<file path="src/rtl/tc_pl_cap_gain_mgr.sv">
// -----------------------------------------------------------------------------
// tc_pl_cap_gain_mgr
//
// Capture-path gain manager. A level request (gain_en) selects an entry from
// the flattened DAC/LMH/relay tables. The entry is driven onto the gset_*
// outputs, and the manager waits for the three sub-blocks to report done. It
// then waits a programmable settle time before it reports gain_cmpt.
// Re-requesting the gain that is already applied and known-good skips the
// reprogramming.
//
// Optional build macro:
//   CAP_GAIN_TMO_EN - bound the wait for sub-block done flags by cap_gain_tmo
//                     cycles; on expiry enter the error state. When undefined,
//                     the wait is unbounded and cap_gain_tmo is ignored.
//
// Ports:
//   clk, rst                   clock, asynchronous active-low reset
//   gain_value, gain_en        requested index, level request (low = abort)
//   gain_cmpt, gain_err        settled-gain flag, failed-sequence flag
//   gain_cur                   last successfully applied index
//   cap_gain_del, cap_gain_tmo settle cycles, done-flag timeout cycles
//   cap_*_tbl                  flattened tables, entry k at [k*W +: W]
//   gset_en                    programming request to the sub-blocks
//   gset_*_cmpt                sub-block done flags
//   gset_dacA/B, gset_lmh,
//   gset_relay                 selected table entry
// -----------------------------------------------------------------------------
module tc_pl_cap_gain_mgr #(
  parameter int GAIN_NUM = 8,
  parameter int GSEL_W   = 3,
  parameter int DAC_W    = 32,
  parameter int LMH_W    = 6,
  parameter int RLY_W    = 4,
  parameter int DEL_W    = 32
) (
  input  logic                      clk,
  input  logic                      rst,
  input  logic [GSEL_W-1:0]         gain_value,
  input  logic                      gain_en,
  output logic                      gain_cmpt,
  output logic                      gain_err,
  output logic [GSEL_W-1:0]         gain_cur,
  input  logic [DEL_W-1:0]          cap_gain_del,
  input  logic [DEL_W-1:0]          cap_gain_tmo,
  input  logic [GAIN_NUM*DAC_W-1:0] cap_dacA_tbl,
  input  logic [GAIN_NUM*DAC_W-1:0] cap_dacB_tbl,
  input  logic [GAIN_NUM*LMH_W-1:0] cap_lmh_tbl,
  input  logic [GAIN_NUM*RLY_W-1:0] cap_relay_tbl,
  output logic                      gset_en,
  input  logic                      gset_adc_cmpt,
  input  logic                      gset_lmh_cmpt,
  input  logic                      gset_relay_cmpt,
  output logic [DAC_W-1:0]          gset_dacA,
  output logic [DAC_W-1:0]          gset_dacB,
  output logic [LMH_W-1:0]          gset_lmh,
  output logic [RLY_W-1:0]          gset_relay
);

  typedef enum logic [2:0] {S_IDLE, S_LOAD, S_GSET, S_GDEL, S_CMPT, S_ERR} state_t;

  localparam int                TBL_N     = 2 ** GSEL_W;
  localparam logic [GSEL_W:0]   GAIN_NUM_C = GAIN_NUM[GSEL_W:0];

  state_t              state, state_nxt;
  logic [GSEL_W-1:0]   sel_q, sel_nxt;
  logic                cur_vld, vld_nxt;
  logic [2:0]          sticky, sticky_nxt;
  logic [DEL_W-1:0]    cnt, cnt_nxt;
  logic                cmpt_nxt, err_nxt, gset_en_nxt;
  logic [GSEL_W-1:0]   cur_nxt;
  logic [DAC_W-1:0]    dacA_nxt, dacB_nxt;
  logic [LMH_W-1:0]    lmh_nxt;
  logic [RLY_W-1:0]    rly_nxt;
  logic [2:0]          done_now;
  logic                all_done;
  logic                sel_oor;

  // Unpack the tables into arrays covering the full select range, so any
  // sel_q value indexes a real element; unused slots read as zero.
  logic [DAC_W-1:0] dacA_ent [TBL_N];
  logic [DAC_W-1:0] dacB_ent [TBL_N];
  logic [LMH_W-1:0] lmh_ent  [TBL_N];
  logic [RLY_W-1:0] rly_ent  [TBL_N];

  for (genvar k = 0; k < TBL_N; k++) begin : g_tbl
    if (k < GAIN_NUM) begin : g_used
      assign dacA_ent[k] = cap_dacA_tbl[k*DAC_W +: DAC_W];
      assign dacB_ent[k] = cap_dacB_tbl[k*DAC_W +: DAC_W];
      assign lmh_ent[k]  = cap_lmh_tbl[k*LMH_W +: LMH_W];
      assign rly_ent[k]  = cap_relay_tbl[k*RLY_W +: RLY_W];
    end else begin : g_pad
      assign dacA_ent[k] = '0;
      assign dacB_ent[k] = '0;
      assign lmh_ent[k]  = '0;
      assign rly_ent[k]  = '0;
    end
  end

`ifndef CAP_GAIN_TMO_EN
  logic unused_tmo;
  assign unused_tmo = ^cap_gain_tmo;
`endif

  assign sel_oor  = ({1'b0, sel_q} >= GAIN_NUM_C);
  assign done_now = {gset_adc_cmpt, gset_lmh_cmpt, gset_relay_cmpt};
  // A flag arriving this cycle completes the set without waiting for it to
  // appear in the sticky register first.
  assign all_done = &(sticky | done_now);

  always_comb begin
    state_nxt   = state;
    sel_nxt     = sel_q;
    vld_nxt     = cur_vld;
    sticky_nxt  = sticky;
    cnt_nxt     = cnt;
    cmpt_nxt    = gain_cmpt;
    err_nxt     = gain_err;
    gset_en_nxt = gset_en;
    cur_nxt     = gain_cur;
    dacA_nxt    = gset_dacA;
    dacB_nxt    = gset_dacB;
    lmh_nxt     = gset_lmh;
    rly_nxt     = gset_relay;

    if (!gain_en) begin
      state_nxt   = S_IDLE;
      cmpt_nxt    = 1'b0;
      err_nxt     = 1'b0;
      gset_en_nxt = 1'b0;
      sticky_nxt  = '0;
      cnt_nxt     = '0;
      // Sub-blocks may be half-programmed, so the applied gain is unknown.
      if (state == S_GSET || state == S_GDEL) vld_nxt = 1'b0;
    end else begin
      case (state)
        S_IDLE: begin
          sel_nxt   = gain_value;
          state_nxt = S_LOAD;
        end
        S_LOAD: begin
          if (sel_oor) begin
            err_nxt   = 1'b1;
            state_nxt = S_ERR;
          end else if (sel_q == gain_cur && cur_vld) begin
            cmpt_nxt  = 1'b1;
            state_nxt = S_CMPT;
          end else begin
            dacA_nxt    = dacA_ent[sel_q];
            dacB_nxt    = dacB_ent[sel_q];
            lmh_nxt     = lmh_ent[sel_q];
            rly_nxt     = rly_ent[sel_q];
            gset_en_nxt = 1'b1;
            sticky_nxt  = '0;
            cnt_nxt     = '0;
            state_nxt   = S_GSET;
          end
        end
        S_GSET: begin
          sticky_nxt = sticky | done_now;
          if (all_done) begin
            gset_en_nxt = 1'b0;
            sticky_nxt  = '0;
            cnt_nxt     = '0;
            state_nxt   = S_GDEL;
          end
`ifdef CAP_GAIN_TMO_EN
          else if (cnt >= cap_gain_tmo) begin
            gset_en_nxt = 1'b0;
            vld_nxt     = 1'b0;
            err_nxt     = 1'b1;
            sticky_nxt  = '0;
            cnt_nxt     = '0;
            state_nxt   = S_ERR;
          end else begin
            cnt_nxt = cnt + DEL_W'(1);
          end
`endif
        end
        S_GDEL: begin
          if (cnt >= cap_gain_del) begin
            cmpt_nxt  = 1'b1;
            cur_nxt   = sel_q;
            vld_nxt   = 1'b1;
            cnt_nxt   = '0;
            state_nxt = S_CMPT;
          end else begin
            cnt_nxt = cnt + DEL_W'(1);
          end
        end
        S_CMPT: state_nxt = S_CMPT;
        S_ERR:  state_nxt = S_ERR;
        default: state_nxt = S_IDLE;
      endcase
    end
  end

  always_ff @(posedge clk or negedge rst) begin
    if (!rst) state <= S_IDLE;
    else      state <= state_nxt;
  end

  always_ff @(posedge clk or negedge rst) begin
    if (!rst) begin
      sel_q      <= '0;
      cur_vld    <= 1'b0;
      sticky     <= '0;
      cnt        <= '0;
      gain_cmpt  <= 1'b0;
      gain_err   <= 1'b0;
      gset_en    <= 1'b0;
      gain_cur   <= '0;
      gset_dacA  <= '0;
      gset_dacB  <= '0;
      gset_lmh   <= '0;
      gset_relay <= '0;
    end else begin
      sel_q      <= sel_nxt;
      cur_vld    <= vld_nxt;
      sticky     <= sticky_nxt;
      cnt        <= cnt_nxt;
      gain_cmpt  <= cmpt_nxt;
      gain_err   <= err_nxt;
      gset_en    <= gset_en_nxt;
      gain_cur   <= cur_nxt;
      gset_dacA  <= dacA_nxt;
      gset_dacB  <= dacB_nxt;
      gset_lmh   <= lmh_nxt;
      gset_relay <= rly_nxt;
    end
  end

endmodule

</file>
<file path="config.mk">
export PLATFORM = asap7
export DESIGN_NAME = tc_pl_cap_gain_mgr
export DESIGN_NICKNAME = d
export VERILOG_FILES = /design/src/rtl/tc_pl_cap_gain_mgr.sv
export SDC_FILE = /design/constraint.sdc
export NUM_CORES = 1
export LEC_CHECK = 0
export ABC_AREA = 1
export BUFFER_PORTS_ARGS = -buffer_cell BUFx2_ASAP7_75t_R
export CAP_MARGIN = 20
export CORE_AREA = 1.5 1.5 23.9 24.1
export CORNER = WC
export CTS_CLUSTER_DIAMETER = 8
export CTS_CLUSTER_SIZE = 14
export DETAILED_ROUTE_END_ITERATION = 12
export DIE_AREA = 0 0 25.4 25.6
export GPL_TIMING_DRIVEN = 0
export HOLD_SLACK_MARGIN = 10.0
export PLACE_DENSITY_LB_ADDON = 0.12
export SYNTH_ARGS = -nofsm -noshare
export SYNTH_HDL_FRONTEND = slang
export SYNTH_SLANG_ARGS = --single-unit
</file>
<file path="constraint.sdc">
# times in ps, capacitances in fF
create_clock -name clk -period 1115 [get_ports clk]
set_input_delay 111.5 -clock clk [delete_from_list [all_inputs] [get_ports clk]]
set_output_delay 111.5 -clock clk [all_outputs]
set_load 1 [all_outputs]
</file>
# ---- Word level (Yosys, flattened, before mapping)
# Index checks and enable logic that the tools add are counted.
dict set report word_totals {
  output_inout_bits 80
  mem_bits_ro 0
  mem_bits_rw 0
  wordCells 86
  ff_bits 122
  in_bits 665
  latch_bits 0
  mem_count 0
}
dict set report op_classes {
  muxes 38
  multipliers 0
  reduce_logical 14
  div_mod_pow 0
  magnitude_cmp 2
  n_eq_ne 15
  bitwise_logic 3
  n_shift 0
  addsub 1
}
# cell n
set op_table {}
lappend op_table {{$mux 32} 8}
lappend op_table {{$bmux 32 s3} 2}
lappend op_table {{$pmux 32 s3} 1}
lappend op_table {{$add 32x1->32 const B} 1}
lappend op_table {{$ge 32x32->1} 1}
lappend op_table {{$mux 3} 7}
lappend op_table {{$reduce_and 3->1} 7}
lappend op_table {{$bmux 6 s3} 1}
lappend op_table {{$pmux 3 s6} 1}
lappend op_table {{$bmux 4 s3} 1}
lappend op_table {{$mux 6} 2}
lappend op_table {{$mux 1} 10}
lappend op_table {{$ne 3x3->1 const B} 3}
lappend op_table {{$mux 4} 2}
lappend op_table {{$eq 3x2->1 const B} 2}
lappend op_table {{$eq 3x3->1 const B} 2}
lappend op_table {{$ne 3x1->1 const B} 2}
lappend op_table {{$pmux 3 s2} 1}
lappend op_table {{$reduce_and 2->1} 3}
lappend op_table {{$ge 4x4->1 const B} 1}
lappend op_table {{$ne 2x1->1 const B} 2}
lappend op_table {{$ne 4x1->1 const B} 1}
lappend op_table {{$not 3->4} 1}
lappend op_table {{$pmux 1 s2} 2}
lappend op_table {{other kinds (9)} 9}

# ---- Longest topological paths before layout
# Gate-level depths: netlist of the first run.
dict set report depth {
  word_depth 5
  mapped_depth 12
  ltp_nobuf 10
}

# ---- Worst setup path before layout of the first run
# Ideal clock, no wire load.
dict set report synth_path {
  path_type {register -> register}
  startpoint {register cnt[30]}
  endpoint {register cnt[14]}
  slack_ps 626.1
  stages_incl_launch_ff 11
  setup_ps 37.7
  synth_period_minus_slack_ps 488.9
  arrival_time_ps 451.2
  required_time_ps 1077.3
  path_buffers 1
  path_cell_list {DFFASRHQNx1 > XOR2x1 > AND2x2 > AOI21x1 > OAI21x1 > AOI21x1 > OAI21x1 > NOR2x2 > INVx6 > BUFx12f > AOI21x1}
}
dict set report synth_via {
  elab_chain_len 4
}
# item line_no
set synth_lines {}
lappend synth_lines {{from (decl)} 68} ;# logic [DEL_W-1:0] cnt, cnt_nxt;
lappend synth_lines {{from (signal assigned)} 220} ;# cnt <= cnt_nxt;
lappend synth_lines {{$ge 32x32->1} 180} ;# if (cnt >= cap_gain_del) begin
lappend synth_lines {{$mux 32} 180}
lappend synth_lines {{$pmux 32 s3} 135} ;# case (state)
lappend synth_lines {{$mux 32} 125} ;# if (!gain_en) begin
# Every way passes these cells.
# A chain may end at the register's enable or synchronous reset.

# ---- Final worst setup path of the first run
dict set report layout_path {
  startpoint {register sel_q[0]}
  endpoint {register gset_lmh[0]}
}
dict set report layout_via {
  elab_chain_len 4
  elab_cells_between_ends 8
  classes_between {eq/ne (1); mux (3); bitwise (2); reduce/logical (2)}
}
# item line_no
set layout_lines {}
lappend layout_lines {{from (decl)} 65} ;# logic [GSEL_W-1:0] sel_q, sel_nxt;
lappend layout_lines {{from (signal assigned)} 217} ;# sel_q <= sel_nxt;
lappend layout_lines {{$not 3->4 (implied by the code) / $eq 3x3->1 (equally long branches)} {150, 144}}
lappend layout_lines {{$bmux 6 s3 / $logic_and 1x1->1 (equally long branches)} {150, 144}}
lappend layout_lines {{$mux 6 (implied by the code) / $not 1->1 (equally long branches)} -}
lappend layout_lines {{$mux 6 (implied by the code) / $reduce_and 3->1 (equally long branches)} -}
lappend layout_lines {{to (signal assigned)} 227} ;# gset_lmh <= lmh_nxt;
lappend layout_lines {{to (decl)} 55} ;# output logic [LMH_W-1:0] gset_lmh,
# Parallel ways exist; a longest one is shown, timed or not. The select of a mux whose other input is x is not followed.

==> results of run 1 <==
worst max-delay path by stage:
stage                         startpoint                   endpoint  slack (ps)
floorplan            cnt[30]$_DFFE_PN0P_        cnt[14]$_DFFE_PN0P_         626
global route        sel_q[0]$_DFFE_PN0P_    gset_lmh[1]$_DFFE_PN0P_         523
detailed placement  sel_q[0]$_DFFE_PN0P_  gset_dacA[25]$_DFFE_PN0P_         551
global placement    sel_q[0]$_DFFE_PN0P_  gset_dacA[25]$_DFFE_PN0P_         558
finish              sel_q[0]$_DFFE_PN0P_    gset_lmh[0]$_DFFE_PN0P_         537
CTS                 sel_q[0]$_DFFE_PN0P_    gset_lmh[0]$_DFFE_PN0P_         544
stage by stage:
| step | hold WS (ps) | total power, mW | util [%] | worst slack (ps) | std cells |
|---|---|---|---|---|---|
| detailed placement | 85.0 | 0.916 | 51.6 | 551 | 2653 |
| finish | 21.6 | 1.06 | 53.0 | 537 | 2686 |
| global placement | 84.8 | 0.911 | 51.4 | 558 | 2651 |
| floorplan | 80.9 | 0.731 | - | 626 | 1774 |
| global route | 16.1 | 1.10 | 53.0 | 523 | 2686 |
| CTS | 18.5 | 1.07 | 53.0 | 544 | 2686 |
layer usage:
layer / global-route usage (%) / share of wire (%) / vias up
M4: 9.03 / 14 / 548
M7: 0 / 0 / -
M5: 9.28 / 11 / 8
M6: 0 / 0 / 0
M3: 27.3 / 42 / 1588
M2: 29.3 / 33 / 10300
M1: - / - / 7279
cells by family (layout without fill, tap and decap cells):
kind of cell	count (synthesis)	after routing
buffers and inverters	283	1029
DFF	121	121
other	2	122
and+or+nand+nor	348	348
AOI/OAI and AO/OA	846	846
xor gates and xnor gates	54	54
worst reg2reg max path, stage delays in order, from the launching register on:
cell         delay, ps
DFFASRHQNx1        101
BUFx2               63
INVx1               71
BUFx2               87
BUFx2               77
OA21x2              51
OA21x2              31
OR3x1               27
AO22x1              36
what timing repair did:
item | in CTS | in global routing
hold endpoints to repair | 27 | 0
hold buffers | 1 | 0
setup buffers | 0 | 0
flip-flops by register name (all words and copies together), names as in the netlist:
register / count
sel_q: 3
gset_dacA: 32
state: 3
sticky: 3
gset_relay: 4
gset_en: 1
gain_cmpt: 1
cur_vld: 1
gset_lmh: 6
gset_dacB: 32
cnt: 32
gain_cur: 3
cell type report:
| class | count | area, sq um | share of cell area [%] |
|---|---|---|---|
| well taps | 166 | 4.84 | 1.82 |
| tie cells | 122 | 5.34 | 2.01 |
| plain buffers | 151 | 12.5 | 4.69 |
| clock inverters | 11 | 1.06 | 0.401 |
| multi-input cells | 1248 | 131 | 49.4 |
| flip-flops and latches | 121 | 45.9 | 17.3 |
| inverters | 132 | 5.95 | 2.24 |
| clock buffers | 21 | 6.04 | 2.27 |
| repair buffers | 714 | 52.9 | 19.9 |
cell usage in the layout (no fill, tap or decap), types with 63 or more instances in the layout:
| cell | count |
|---|---|
| DFFASRHQNx1 | 121 |
| AOI21x1 | 181 |
| NOR2x1 | 63 |
| INVx1 | 125 |
| AO21x1 | 95 |
| OR3x1 | 70 |
| AND2x2 | 97 |
| TIEHIx1 | 121 |
| OA21x2 | 459 |
| BUFx2 | 838 |
| AO22x1 | 67 |
power by group:
part           switching [mW]  internal [mW]
combinational           0.388          0.380
clock                  0.0533         0.0946
sequential             0.0116          0.134
total                   0.453          0.609
==> impl_metrics.yaml, run 1 <==
yosys:
  synth_cells: 1654
  synth_most_common_cell: "OA21x2"
  synthSimpleGateAreaFrac_pct: 16.4
  synth_ff_type: "DFFASRHQNx1"
  async_reset_ff_share_pct: 100
  syn_area_sq_um: 196
  avgSynthCellArea_sq_um: 0.118
  synth-xor-area-share_pct: 4.53
  synth_comb_area_leader: "compound AO/OA/AOI/OAI gates"
  synth_seq_area_share_pct: 23.5
  netlist.area_leader.share_pct: 24.0
  yosysWarningCount: 1
  yosys.cell_types.count: 38
  ys_seq_elements: 121
  synth_compound_area_share_pct: 46.1
  yosys.area_share.adder_pct: 0
  synthTopCellsByCount: "OA21x2 (459), AOI21x1 (181), BUFx2 (127)"
  synth_area_leaders: "OA21x2 (24%), DFFASRHQNx1 (23%), AOI21x1 (11%)"
  synth.largest_area_cell: "OA21x2"
place:
  io_buffers: 711
  gp_congestion: 0.616
  post_dp_cell_area_sq_um: 258
  dp_hpwl_um: 7280
setup_path:
  cpPeakStageDelay_ps: 101
  r2r_end: "gset_lmh[0]$_DFFE_PN0P_"
  start_kind: "flip-flop"
  slowest_stage: "DFFASRHQNx1"
  cp.depth: 8
  r2r_cells: 8
  critPathKind: "flip-flop to flip-flop"
  critPathRequiredTime_ps: 1192
  reg2reg_from: "sel_q[0]$_DFFE_PN0P_"
  worstPathMaxFanout: 10
  crit_path_end_kind: "flip-flop"
  r2r_setup_slack_ps: 537
  crit_buf_inv: 4
  crit_top_cell: "BUFx2"
  cp.arrival_ps: 655
  path_delay_family: "buffers and inverters"
  crit_chain: "BUFx2, INVx1, BUFx2, BUFx2, OA21x2, OA21x2, OR3x1, AO22x1"
timing:
  slew_viol_final: 0
  setup_viol: 0
  slew_headroom_pct: 48.8
  fin_skew_ps: 10.0
  hold_viol: 0
  fin_crit_ps: 578
  period_share_pct: 51.8
  tns_ps: 0
  fmax_mhz: 1730
  grt_setup_unrepaired: "false"
  tightestPinTransition_ps: 164
floorplanning:
  core.rowCount: 83
  coreArea_sq_um: 501
  die_w_um: 25.4
  die_y_um: 25.6
  ios: 745
  initial_core_util_pct: 39.0
  die-area_sq_um: 650
clock_tree:
  clock_latency_ps: 114
  cts.sink_count: 121
  cts_buffers: 17
  path_clk_slew_ps: 21
  cts_htree_levels: 4
  root_buffer: "BUFx8"
  max-clock-path-buffers: 2
  cts_tree: "done"
  post_cts_resized: 0
detailed_routing:
  firstDrtPassIters: 4
  ant_nets: 0
  wire_per_inst_um: 3.15
  vias: 19700
  viasPerCell: 7.34
  drt_iter0_drc: 268
  drc_errors: 0
  wl_m4_um: 1200
  wl_m3_um: 3540
  wl_m2_um: 2780
  wl_um: 8460
hold_path:
  holdCritPathClass: "primary input to asynchronous set/reset pin"
status:
  status: "finished, final reports clean"
layout:
  area_growth_pct: 35.8
  n_fill_cell: 3018
  drive_gt1_share_pct: 60.7
  final_cell_area_sq_um: 266
  final_nets: 3172
  antennaDiodeCount: 0
pwr:
  p_leak_nw: 3090
  vdd_drop_max_mv: 1.37
  power_density_nw_per_um2: 4010
run:
  maxCapViolCount: 0
global_routing:
  grt_overflow: 0
  grt_pass1_vias: 18800
  grt_pass1_wl_um: 11700
  grt_max_degree: 51
  track_usage_pct: 15.1
(Power assumes the default switching activity.)
==> run 2: changes to the inputs <==
Settings changed: ABC_AREA 1 to 0, CORE_AREA 1.5 1.5 23.9 24.1 to 1.5 1.5 23.7 23.9, DIE_AREA 0 0 25.4 25.6 to 0 0 25.2 25.4.
Clock period 1115 ps to 465 ps, I/O delays scaled along.
==> run 2 against run 1 <==
The flow now finishes with violations (setup timing); largest cell class unchanged; non-clock buffer count up 101; utilization grew 4.5 points; synthesized cell count is 8.2% higher.
==> impl_metrics.yaml, run 2 <==
detailed_routing:
  drt_iter0_drc: 432
  drc_errors: 0
  ant_nets: 0
  viasPerCell: 7.28
  vias: 21300
  firstDrtPassIters: 4
  wl_um: 8860
  wire_per_inst_um: 3.03
global_routing:
  grt_max_degree: 53
  grt_pass1_vias: 19700
  track_usage_pct: 15.6
  grt_pass1_wl_um: 12000
  grt_overflow: 0
status:
  violations: "setup timing"
  status: "complete, but fails checks"
setup_path:
  worstPathMaxFanout: 7
  crit_path_end_kind: "flip-flop"
  critPathKind: "flip-flop to flip-flop"
  critPathRequiredTime_ps: 543
  start_kind: "flip-flop"
  r2r_setup_slack_ps: -182
  cp.arrival_ps: 724
timing:
  hold_viol: 0
  fin_ws_ps: -182
  slew_headroom_pct: 32.7
  fin_skew_ps: 9.87
  fmax_mhz: 1550
  period_share_pct: 139
  slew_viol_final: 0
  fin_crit_ps: 647
  setup_viol: 102
  tightestPinTransition_ps: 215
  grt_setup_unrepaired: "true"
yosys:
  synth_cells: 1790
  synth-xor-area-share_pct: 2.62
  async_reset_ff_share_pct: 100
  yosys.cell_types.count: 40
  yosysWarningCount: 1
  synth_compound_area_share_pct: 26.6
  syn_area_sq_um: 190
  ys_seq_elements: 121
  synthSimpleGateAreaFrac_pct: 31.1
  avgSynthCellArea_sq_um: 0.106
  synth_comb_area_leader: "simple AND/OR/NAND/NOR gates"
  synth_area_leaders: "DFFASRHQNx1 (24%), OA211x2 (19%), NAND2x1 (14%)"
  synth_seq_area_share_pct: 24.2
  yosys.area_share.adder_pct: 0.691
  netlist.area_leader.share_pct: 24.2
  synth_most_common_cell: "INVx1"
  synth.largest_area_cell: "DFFASRHQNx1"
  synth_ff_type: "DFFASRHQNx1"
  synthTopCellsByCount: "INVx1 (388), NAND2x1 (313), OA211x2 (304)"
place:
  gp_congestion: 0.667
  dp.cells: 2787
  io_buffers: 711
  dp_hpwl_um: 7230
floorplanning:
  die_w_um: 25.2
  die-area_sq_um: 640
  die_y_um: 25.4
  initial_core_util_pct: 38.7
  coreArea_sq_um: 490
  core.rowCount: 82
  ios: 745
layout:
  final_nets: 3413
  antennaDiodeCount: 0
  largestRegisters: "cnt x32, gset_dacA x32, gset_dacB x32"
  final_common_cell: "BUFx2"
  final_cell_mix: "BUFx2 (803), INVx1 (387), NAND2x1 (311)"
  area_growth_pct: 48.4
  stdcell_count: 2925
  drive_gt1_share_pct: 51.4
clock_tree:
  root_buffer: "BUFx8"
  path_clk_slew_ps: 19
  cts.sink_count: 121
  max-clock-path-buffers: 2
  cts_htree_levels: 4
  cts_buffers: 17
  clock_latency_ps: 115
  cts_tree: "done"
pwr:
  power_mw: 2.63
  vdd_drop_max_mv: 3.37
  p_leak_nw: 3270
  power_density_nw_per_um2: 9320
run:
  maxCapViolCount: 0
hold_path:
  holdCritPathClass: "primary input to flip-flop"
## run 2: layer usage
| metal | vias to the layer above | track usage (%) | wire (um) |
|---|---|---|---|
| M1 | 7755 | - | - |
| M2 | 11100 | 29.7 | 2760 |
| M3 | 1881 | 27.5 | 3680 |
| M4 | 552 | 9.91 | 1390 |
| M5 | 8 | 10.6 | 1020 |
| M6 | 0 | 0 | 0 |
| M7 | - | 0 | 0 |
## run 2: final timing paths
kind,to,from,cells after the start
setup / recovery,cnt[29]$_DFFE_PN0P_,cnt[5]$_DFFE_PN0P_,9
hold / removal,sticky[2]$_DFFE_PN0P_,gset_adc_cmpt,4
setup reg to reg,cnt[29]$_DFFE_PN0P_,cnt[5]$_DFFE_PN0P_,9
hold reg to reg,gset_lmh[1]$_DFFE_PN0P_,gset_lmh[1]$_DFFE_PN0P_,1
max in group asynchronous,sel_q[1]$_DFFE_PN0P_,rst,5
min in group asynchronous,cnt[11]$_DFFE_PN0P_,rst,5
## run 2: cell type report
type                    count  area [sq um]
fillers                  2957           208
plain buffers             142          19.3
inverters                 388          17.0
multi-input cells        1132           117
clock inverters            13          1.97
flip-flops and latches    121          45.9
tie cells                 122          5.34
well taps                 164          4.78
clock buffers              19          5.69
repair buffers            824          65.1
## run 2: worst max-delay path: stages (launching register included)
cell	delay (ps)
DFFASRHQNx1	94
OR4x1	70
OR5x2	79
OR5x2	79
OR5x1	81
BUFx6f	36
OR4x1	74
BUFx3	41
OAI21x1	17
AND3x1	37
## run 2: kinds of logic (layout without fill, tap and decap cells)
logic type | after synthesis | after routing
other cells | 2 | 122
compound gates | 430 | 430
flops | 121 | 121
fa+ha+maj | 10 | 10
simple gates | 661 | 661
buf+inv | 535 | 1386
xor+xnor | 31 | 31
## run 2: where the power goes
group          internal, mW  total [mW]  switching, mW
logic                 0.992        1.87          0.873
clock network         0.219       0.355          0.136
registers             0.339       0.402         0.0627
## run 2: timing repair
action / 4_1_cts / 5_1_grt
endpoints found under the setup margin: 118 / 118
gates cloned: 2 / 18
resized for setup: 162 / 184
pin swaps: 27 / 23
setup buffers: 53 / 27
hold buffers: 15 / 0
hold endpoints to repair: 130 / 0
## run 2: stage by stage
step	hold slack (ps)	setup slack [ps]	instance area (sq um)	setup TNS, ps	util (%)
floorplan	18.3	-212	196	-4030	-
global placement	83.8	-237	252	-10131	51.5
detailed placement	56.6	-245	253	-10553	51.6
CTS	15.7	-188	270	-6134	55.1
global route	14.7	-188	282	-6145	57.5
finish	18.8	-182	282	-5227	57.5
